## src/rtl/pipe_stage_buf_pkg.sv

```systemverilog
// Shared pipeline types: handshake pair, default depth and stage payload structs.
// Payload structs are carried through pipe_stage_buf opaquely via WIDTH = $bits(<struct>).
package pipe_stage_buf_pkg;

  localparam int PIPE_DEPTH_DEFAULT = 2;

  typedef struct packed {
    logic valid;
    logic ready;
  } pipe_hs_t;

  typedef enum logic [1:0] {
    OCC_EMPTY   = 2'd0,
    OCC_PARTIAL = 2'd1,
    OCC_FULL    = 2'd2
  } occ_state_t;

  typedef struct packed {
    logic [31:0] pc;
    logic [31:0] instr;
  } fetch_data_t;

  typedef struct packed {
    logic [31:0] pc;
    logic [31:0] rs1_val;
    logic [31:0] rs2_val;
    logic [31:0] imm;
    logic [4:0]  rd;
    logic [3:0]  alu_op;
  } decode_data_t;

  typedef struct packed {
    logic [31:0] alu_res;
    logic [31:0] store_val;
    logic [4:0]  rd;
    logic        mem_rd;
    logic        mem_wr;
  } execute_data_t;

  typedef struct packed {
    logic [31:0] wb_val;
    logic [4:0]  rd;
    logic        wb_en;
  } memory_data_t;

endpackage

```

## src/rtl/pipe_stage_buf_mem.sv

```systemverilog
// Payload storage for pipe_stage_buf: DEPTH x WIDTH registers, one write port,
// one asynchronous read port. Contents are not reset; validity is tracked by the owner.
module pipe_buf_mem #(
  parameter int WIDTH = 32,
  parameter int DEPTH = 2,
  parameter int AW    = (DEPTH > 1) ? $clog2(DEPTH) : 1
) (
  input  logic             clk,
  input  logic             we,
  input  logic [AW-1:0]    waddr,
  input  logic [WIDTH-1:0] wdata,
  input  logic [AW-1:0]    raddr,
  output logic [WIDTH-1:0] rdata
);

  logic [WIDTH-1:0] mem [DEPTH];

  always_ff @(posedge clk) begin
    if (we) mem[waddr] <= wdata;
  end

  assign rdata = mem[raddr];

endmodule

```

## src/rtl/pipe_stage_buf.sv

```systemverilog
// Elastic valid/ready pipeline register holding up to DEPTH entries in FIFO order, with flush.
// Optional PIPE_STAGE_BUF_BYPASS_EN adds a zero-latency path from in_* to out_* when empty.
//
// state       | meaning
// OCC_EMPTY   | count == 0, out_valid low (unless bypassing)
// OCC_PARTIAL | 0 < count < DEPTH, accepts and presents
// OCC_FULL    | count == DEPTH, in_ready low
module pipe_stage_buf
  import pipe_stage_buf_pkg::*;
#(
  parameter int WIDTH = 32,
  parameter int DEPTH = PIPE_DEPTH_DEFAULT,
  parameter int CNT_W = $clog2(DEPTH + 1)
) (
  input  logic             clk,
  input  logic             reset,
  input  logic             flush,
  input  logic             in_valid,
  output logic             in_ready,
  input  logic [WIDTH-1:0] in_data,
  output logic             out_valid,
  input  logic             out_ready,
  output logic [WIDTH-1:0] out_data,
  output logic [CNT_W-1:0] count
);

  localparam int AW = (DEPTH > 1) ? $clog2(DEPTH) : 1;
  localparam logic [CNT_W-1:0] FULL_CNT = CNT_W'(DEPTH);
  localparam logic [CNT_W-1:0] ONE_CNT  = CNT_W'(1);
  localparam logic [AW-1:0]    PTR_LAST = AW'(DEPTH - 1);

  occ_state_t       occ;
  pipe_hs_t         up_hs, dn_hs;
  logic [CNT_W-1:0] count_r, count_nxt;
  logic [AW-1:0]    wr_ptr, wr_nxt, rd_ptr, rd_nxt;
  logic [WIDTH-1:0] rdata;
  logic             byp, enq, deq, store, pop;

  // Explicit wrap so non-power-of-2 depths never index past the array.
  function automatic logic [AW-1:0] ptr_inc(input logic [AW-1:0] p);
    return (p == PTR_LAST) ? '0 : p + 1'b1;
  endfunction

`ifdef PIPE_STAGE_BUF_BYPASS_EN
  assign byp = (count_r == '0) && in_valid && !flush;
`else
  assign byp = 1'b0;
`endif

  assign in_ready = (count_r != FULL_CNT);
  assign up_hs    = '{valid: in_valid, ready: in_ready};
  assign dn_hs    = '{valid: out_valid, ready: out_ready};
  assign enq      = up_hs.valid & up_hs.ready;
  assign deq      = dn_hs.valid & dn_hs.ready;
  // A bypassed item consumed downstream the same cycle never touches storage.
  assign store    = enq && !(byp && out_ready);
  assign pop      = deq && (count_r != '0);
  assign count    = count_r;

  always_comb begin
    out_valid = (count_r != '0);
    out_data  = out_valid ? rdata : '0;
    if (byp) begin
      out_valid = 1'b1;
      out_data  = in_data;
    end
  end

  always_comb begin
    occ = OCC_PARTIAL;
    if (count_r == '0)           occ = OCC_EMPTY;
    else if (count_r == FULL_CNT) occ = OCC_FULL;
  end

  always_comb begin
    count_nxt = count_r;
    wr_nxt    = wr_ptr;
    rd_nxt    = rd_ptr;
    if (flush) begin
      count_nxt = '0;
      wr_nxt    = '0;
      rd_nxt    = '0;
    end else begin
      if (store) wr_nxt = ptr_inc(wr_ptr);
      if (pop)   rd_nxt = ptr_inc(rd_ptr);
      case (occ)
        OCC_EMPTY:   if (store) count_nxt = ONE_CNT;
        OCC_PARTIAL: begin
          if (store && !pop)      count_nxt = count_r + ONE_CNT;
          else if (pop && !store) count_nxt = count_r - ONE_CNT;
        end
        OCC_FULL:    if (pop) count_nxt = FULL_CNT - ONE_CNT;
        default:     count_nxt = '0;
      endcase
    end
  end

  always_ff @(posedge clk or posedge reset) begin
    if (reset) begin
      count_r <= '0;
      wr_ptr  <= '0;
      rd_ptr  <= '0;
    end else begin
      count_r <= count_nxt;
      wr_ptr  <= wr_nxt;
      rd_ptr  <= rd_nxt;
    end
  end

  pipe_buf_mem #(
    .WIDTH (WIDTH),
    .DEPTH (DEPTH),
    .AW    (AW)
  ) u_mem (
    .clk   (clk),
    .we    (store && !flush),
    .waddr (wr_ptr),
    .wdata (in_data),
    .raddr (rd_ptr),
    .rdata (rdata)
  );

`ifndef SYNTHESIS
  a_cnt_bound: assert property (@(posedge clk) disable iff (reset) count_r <= FULL_CNT);
  a_no_underflow: assert property (@(posedge clk) disable iff (reset)
    (count_r == '0 && !byp) |-> !out_valid);
`endif

endmodule

```

## config.mk

```make
export PLATFORM = asap7
export DESIGN_NAME = pipe_stage_buf
export DESIGN_NICKNAME = d
export VERILOG_FILES = /design/src/rtl/pipe_stage_buf_pkg.sv /design/src/rtl/pipe_stage_buf_mem.sv /design/src/rtl/pipe_stage_buf.sv
export SDC_FILE = /design/constraint.sdc
export NUM_CORES = 1
export LEC_CHECK = 0
export BUFFER_PORTS_ARGS = -buffer_cell BUFx2_ASAP7_75t_R
export CORE_MARGIN = 1.2
export CORE_UTILIZATION = 55
export CORNER = TC
export DETAILED_ROUTE_END_ITERATION = 8
export PLACE_DENSITY = 0.88
export SLEW_MARGIN = 25
export SYNTH_ARGS = -nofsm -noshare
export SYNTH_HDL_FRONTEND = slang
export SYNTH_SLANG_ARGS = --single-unit
```

## constraint.sdc

```tcl
# times in ps, capacitances in fF
create_clock -name clk -period 450 [get_ports clk]
set_input_delay 67.5 -clock clk [delete_from_list [all_inputs] [get_ports clk]]
set_output_delay 67.5 -clock clk [all_outputs]
set_load 1 [all_outputs]
```

==> summary.md, run 1 <==
| Metric | Value |
|---|---|
| Netlist cell types | 19 |
| Setup total negative slack | 0 ps |
| Gr usage total | 0.08150 |
| Fillers | 461 |
| Largest net degree at the start of global routing | 37 |
| WL per Instance | 1.701 um |
| Mean area per synthesized cell | 0.1219 um^2 |
| Worst-path fanout max | 35 |
| Vias in the first global route | 3324 |
| Max Transition Viols Final | 0 |
| H-tree Lvls | 3 |
| Full die area | 135.2 um^2 |
| Hold Crit Class | in -> reg |
| CTS Buffer Depth | 2 |
| Core area | 81.79 um^2 |
| Diode count | 0 |
| IR drop worst, VDD | 2523 uV |
| Vias | 3391 |
| Placer Congestion | 0.5435 |
| Status | finished clean |
| HPWL after DPL | 601.6 um |
| Switching Power | 152.6 uW |
| Chip height | 11.63 um |
| # IOs | 73 |
| Area growth syn-to-layout | 14.73% |
| Pwr dens | 10030 mW/mm^2 |
| DRT M2 WL | 333 um |
| Yosys warning count | 1 |
| # setup viols final | 0 |
| Cell area after layout | 53.71 um^2 |
| M3 wire len | 410 um |
| Fin nets | 485 |
| Critical path arrival | 340 ps |
| Seq/Total Area, Yosys | 0.4310 |
| Clk slew on worst S/H paths | 32 ps |
| Util after Layout | 0.6567 |
| CP Class | reg -> out |
| Share of cells above drive strength 1 | 0.4260 |
| Synth Instances | 384 |
| #FFs+latches synth | 68 |
| Sequential fraction of design power | 0.503 |
| M4 Wirelength | 91 um |
| MaxCap Viol Count | 0 |
| Post-CTS sizing | 0 |
| CTS tree | built |
| RSZ-0062 raised after global routing | no |
| DR top layer | M5 |
| ANT nets after route | 0 |
| Clock Latency Late Sink | 61 ps |
| Leakage | 45.64 nW |
| Worst EP required | 383 ps |
| Final hold violation count | 0 |
| Synth Cell Area | 46.82 um^2 |
| CTS Root Cell | BUFx2 |
| Placed cells | 502 |
| Final Cycle Share | 0.9056 |
| Internal power | 386.2 uW |
| Post-route clock skew | 5.188 ps |
| Initial core utilization | 0.5724 |
| Total power | 538.9 uW |
| Sw Ratio | 0.2832 |
| Residual DRC count | 0 |
| Post-CTS setup repair buffer count | 0 |
| Drt first pass iters | 4 |
| Max Clk Rate | 2.454 GHz |
| Sink Count | 68 |
| Rel. slew slack | 0.3644 |
| Clock power frac | 0.221 |
| DP Worst Slack | 113.9 ps |
| Comb pwr share | 0.276 |
| First-pass GRT wire length | 1465 um |
| Reg2reg path depth | 4 |
| Critical path capture point type | primary output |
| Period minus WS final | 407.5 ps |
| Worst-Margin Slew | 203.4 ps |
| CTS Buf Count | 9 |
| Hold depth | 2 |
| Routed WL | 883 um |
| Overflow after GRT | 0 |
| WHS | 14.85 ps |
| Row count | 33 |
| Vias per cell | 6.534 |
| Crit start category | flop |
| Final WS setup | 42.49 ps |
| Final non-filler cell total | 519 |
| Die X | 11.63 um |
| Initial DRC Count | 67 |
| DP Area | 52.01 um^2 |
| Port bufs | 72 |
## cell families (layout without fill, tap and decap cells)
kind of cell / count (synthesis) / after routing / share of synthesized area
AO/OA/AOI/OAI: 106 / 106 / 0.2392
XOR/XNOR: 1 / 1 / 0.003426
buffers and inverters: 102 / 168 / 0.1274
flip-flops: 68 / 68 / 0.4310
AND/OR/NAND/NOR: 106 / 106 / 0.1981
other: 1 / 4 / 0.0009343
## registers in the layout, summed over array words and instances (netlist names)
signal     count
count          2
rd_ptr         1
u_mem.mem     64
wr_ptr         1
## placed cells by master (no fill, tap or decap), drive strengths merged
master,Yosys,final
AND3,64,64
NAND2,38,38
AO21,65,65
TIEHI,1,4
AOI21,2,2
OR3,2,2
OA21,4,4
INV,71,72
DFFASRHQN,4,4
XNOR2,1,1
NOR2,1,1
DFFHQN,64,64
OA211,35,35
AND2,1,1
BUF,31,96
## synthesized netlist by cell type
library cell	instances	share of area
DFFASRHQNx1	4	0.032
XNOR2x2	1	0.0034
INVx1	70	0.065
BUFx2	21	0.033
AO21x2	54	0.12
NOR2x1	1	0.0019
AOI21x1	2	0.0050
OR3x1	2	0.0037
TIEHIx1	1	0.00093
BUFx3	3	0.0056
NAND2x1	38	0.071
INVx4	1	0.0019
OA211x2	35	0.087
DFFHQNx1	64	0.40
AND2x2	1	0.0019
OA21x2	4	0.0087
AO21x1	11	0.021
AND3x1	64	0.12
BUFx6f	7	0.022
## layout make-up
class | instances | area (um^2) | share of cell area
clock buffers | 15 | 1.531 | 0.02850
clock inverters | 1 | 0.1021 | 0.001900
inverters | 71 | 3.149 | 0.05863
multi-input cells | 213 | 20.63 | 0.3841
flip-flops and latches | 68 | 20.18 | 0.3757
well taps | 66 | 1.925 | 0.03583
tie cells | 4 | 0.1750 | 0.003257
repair buffers | 81 | 6.022 | 0.1121
## path summary, 6_finish.rpt
check | startpoint | slack, ps | to
max | count[0] | 42 | out_data[28]
min reg2reg | u_mem.mem[1][26] | 65 | u_mem.mem[1][26]
max reg2reg | wr_ptr | 117 | u_mem.mem[1][31]
min | flush | 15 | count[0]
max in group asynchronous | reset | 410 | rd_ptr
min in group asynchronous | reset | 21 | count[0]
## power groups by stage
stage               Clock (mW)  Sequential (mW)  Combinational (mW)
floorplan                    0            0.275               0.125
global placement             0            0.278               0.146
detailed placement           0            0.279               0.148
CTS                      0.119            0.271               0.149
global route             0.124            0.274               0.157
finish                   0.119            0.271               0.149
## metal layers
layer	up-vias	GRT usage
M1	1383	-
M2	1726	0.1776
M3	232	0.1603
M4	50	0.02648
M5	0	0.03429
M6	0	0
M7	-	0
## what timing repair did
action                                  4_1_cts  5_1_grt
endpoints found under the setup margin        0        0
hold buffers                                  0        1
hold endpoints to repair                      0        4
## critical path, cell delays in order, from the launching register on
cell,delay [ps]
DFFASRHQNx1,91
NAND2x1,84
OA211x2,77
BUFx2,22
No activity file was read; power rests on OpenSTA's default activity.
==> inputs of run 2 (changes only) <==
Settings changed: ABC_AREA set to 1.
==> run 2 against run 1 <==
Against the previous run: global-route usage shrank 0.83 points; non-clock buffer count shrank 2; clock power shrank 8%; die area grew 0.34%; first-iteration DRC count grew 27%; sequential share of layout area grew 0.62 points; synthesized cell count shrank 6.8%; critical path type unchanged; register-to-register slack gained 19 ps; maximum frequency grew 9.8%; cell area shrank 1.6%; clock-buffer cell count is the same; wire length shrank 12%.
==> summary.md, run 2 <==
| Metric | Value |
|---|---|
| Rel. slew slack | 0.5144 (was 0.3644) |
| Post-route clock skew | 5.509 ps (was 5.188 ps) |
| Diode count | 0 (unchanged) |
| Full die area | 135.6 um^2 (was 135.2 um^2) |
| Crit start category | flop (unchanged) |
| Final Cycle Share | 0.8244 (was 0.9056) |
| Share of cells above drive strength 1 | 0.3543 (was 0.4260) |
| R2R Path Start | count[1] (was wr_ptr) |
| Period minus WS final | 371.0 ps (was 407.5 ps) |
| Critical path arrival | 303 ps (was 340 ps) |
| Total power | 912.9 uW (was 538.9 uW) |
| Residual DRC count | 0 (unchanged) |
| CP Class | reg -> out (unchanged) |
| Most frequent cells in the layout | 84 x BUFx2, 69 x NOR2x1, 64 x DFFHQNx1 (was 82 x BUFx2, 70 x INVx1, 64 x AND3x1, 64 x DFFHQNx1, 54 x AO21x2) |
| Post-CTS sizing | 0 (unchanged) |
| Drt first pass iters | 4 (unchanged) |
| Placer Congestion | 0.5215 (was 0.5435) |
| Area growth syn-to-layout | 12.37% (was 14.73%) |
| Reg with most FFs | u_mem.mem (unchanged) |
| Yosys top cell area share | 0.3969 (was 0.3986) |
| Top_reg_cell synth | DFFHQNx1 (unchanged) |
| #FFs+latches synth | 68 (unchanged) |
| Most frequent cells after synthesis | 69 x NOR2x1, 64 x DFFHQNx1, 45 x AO21x1 (was 70 x INVx1, 64 x AND3x1, 64 x DFFHQNx1) |
| Ys async rst share | 0.05882 (unchanged) |
| MaxCap Viol Count | 0 (unchanged) |
| Post-CTS setup repair buffer count | 0 (unchanged) |
| Sink Count | 68 (unchanged) |
| CTS Buffer Depth | 2 (unchanged) |
| Worst EP required | 383 ps (about the same) |
| Initial DRC Count | 85 (was 67) |
| Routed WL | 774 um (was 883 um) |
| Worst-path fanout max | 18 (was 35) |
| Netlist cell types | 23 (was 19) |
| Number of flip-flops in the largest register | 64 (unchanged) |
| Area leader, netlist | DFFHQNx1 (unchanged) |
| Reg2reg setup slack | 136 ps (was 117 ps) |
| Reg2reg path depth | 5 (was 4) |
| Max Clk Rate | 2.696 GHz (was 2.454 GHz) |
| WHS | 19.73 ps (was 14.85 ps) |
| Vias in the first global route | 3039 (was 3324) |
| Yosys warning count | 1 (unchanged) |
| Worst-Margin Slew | 155.4 ps (was 203.4 ps) |
| Seq/Total Area, Yosys | 0.4291 (was 0.4310) |
| Cell area after layout | 52.84 um^2 (was 53.71 um^2) |
| Most common cell after layout, fill and taps aside | BUFx2 (unchanged) |
| Clock Latency Late Sink | 62 ps (was 61 ps) |
| Critical path capture point type | primary output (unchanged) |
| End of the worst register-to-register path | u_mem.mem[0][13] (was u_mem.mem[1][31]) |
| CTS tree | built (unchanged) |
| Row count | 33 (unchanged) |
| Most frequent cell after synthesis | NOR2x1 (was INVx1) |
| Status | finished clean (unchanged) |
| Initial core utilization | 0.5749 (was 0.5724) |
| Util after Layout | 0.6460 (was 0.6567) |
| Setup total negative slack | 0 ps (unchanged) |
| Fin nets | 462 (was 485) |
| ANT nets after route | 0 (unchanged) |
| # setup viols final | 0 (unchanged) |
| Clk slew on worst S/H paths | 31 ps (was 32 ps) |
| Hold Crit Class | in -> async (was in -> reg) |
| Vias | 3092 (was 3391) |
| Pwr dens | 17280 mW/mm^2 (was 10030 mW/mm^2) |
| Core area | 81.79 um^2 (unchanged) |
| Final hold violation count | 0 (unchanged) |
| First-pass GRT wire length | 1304 um (was 1465 um) |
| Overflow after GRT | 0 (unchanged) |
| # IOs | 73 (unchanged) |
| CTS Buf Count | 9 (unchanged) |
| Chip height | 11.65 um (was 11.63 um) |
| DP Area | 51.32 um^2 (was 52.01 um^2) |
| Mean area per synthesized cell | 0.1313 um^2 (was 0.1219 um^2) |
| CTS Root Cell | BUFx2 (unchanged) |
| Die X | 11.65 um (was 11.63 um) |
| HPWL after DPL | 559.1 um (was 601.6 um) |
| Synth Instances | 358 (was 384) |
| Max Transition Viols Final | 0 (unchanged) |
| Largest net degree at the start of global routing | 66 (was 37) |
| IR drop worst, VDD | 4234 uV (was 2523 uV) |
| Gr usage total | 0.07315 (was 0.08150) |
| WL per Instance | 1.564 um (was 1.701 um) |
| Leakage | 40.33 nW (was 45.64 nW) |
| H-tree Lvls | 3 (unchanged) |
| Synth area leaders | DFFHQNx1 40%, NOR2x1 13%, AO21x1 8.4% (was DFFHQNx1 40%, AND3x1 12%, AO21x2 12%) |
| Synth Cell Area | 47.02 um^2 (was 46.82 um^2) |
| RSZ-0062 raised after global routing | no (unchanged) |
| Port bufs | 72 (unchanged) |
| Vias per cell | 6.246 (was 6.534) |
==> run 2: changes by cell type after synthesis, moves of 2 or more <==
cell	change
AO21x2	-34
AO21x1	+34
OAI21x1	+5
AND3x1	-63
INVx1	-31
OR3x1	-2
BUFx6f	-7
AOI21x1	+3
OA21x2	-4
OA211x2	-3
BUFx2	-11
BUFx12f	+8
NOR2x1	+68
BUFx3	+5
==> run 2: repair_timing <==
action,in CTS,in global routing
hold endpoints to repair,0,2
setup endpoints to repair,0,0
hold buffers,0,1
==> run 2: where the power goes <==
| part | leakage [nW] | total [mW] | internal, mW | switching, mW |
|---|---|---|---|---|
| sequential | 15.4 | 0.409 | 0.336 | 0.0736 |
| combinational | 23.3 | 0.394 | 0.225 | 0.168 |
| clock | 1.64 | 0.110 | 0.0508 | 0.0591 |
==> run 2: how the worst max path moves through the flow <==
stage,startpoint,end,slack (ps),cells past startpoint
after CTS,count[1],out_data[30],78,4
after floorplan,rd_ptr,out_data[20],195,4
after global routing,count[1],out_data[30],64,4
after detailed placement,count[1],u_mem.mem[0][10],149,4
after global placement,count[1],u_mem.mem[0][15],154,4
final,count[1],out_data[30],79,4
==> run 2: per-layer routing <==
metal  global-route usage  vias up  wire length [um]
M1                      -     1284                 -
M2                 0.1605     1596               307
M3                 0.1347      171               336
M4                0.03383       41                89
M5                0.03126        0                41
M6                      0        0                 0
M7                      0        -                 0
==> run 2: kinds of logic after synthesis <==
kind of cell / after synthesis / synth area share
and+or+nand+nor: 113 / 0.2143
AOI/OAI and AO/OA: 109 / 0.2400
DFF: 68 / 0.4291
buffers and inverters: 67 / 0.1157
other: 1 / 0.0009302
==> run 2: stage by stage <==
stage / setup slack (ps) / instances
after floorplan: 194.8 / 361
after global placement: 153.8 / 479
after detailed placement: 148.6 / 479
after CTS: 77.80 / 494
after global routing: 64.12 / 495
final: 79.02 / 495
==> run 2: worst max-delay path, cell delays in order, from the launching register on <==
cell and delay (ps):
DFFASRHQNx1 106, NAND2x1 38, BUFx3 40, OA211x2 35
BUFx2 20
==> run 2: cell type report <==
| class | count | area [um^2] |
|---|---|---|
| Clock buffer | 15 | 1.443 |
| Tap cell | 66 | 1.925 |
| Multi-Input combinational cell | 222 | 21.36 |
| Tie cell | 4 | 0.1750 |
| Inverter | 41 | 1.910 |
| Sequential cell | 68 | 20.18 |
| Fill cell | 454 | 28.96 |
| Timing Repair Buffer | 79 | 5.847 |
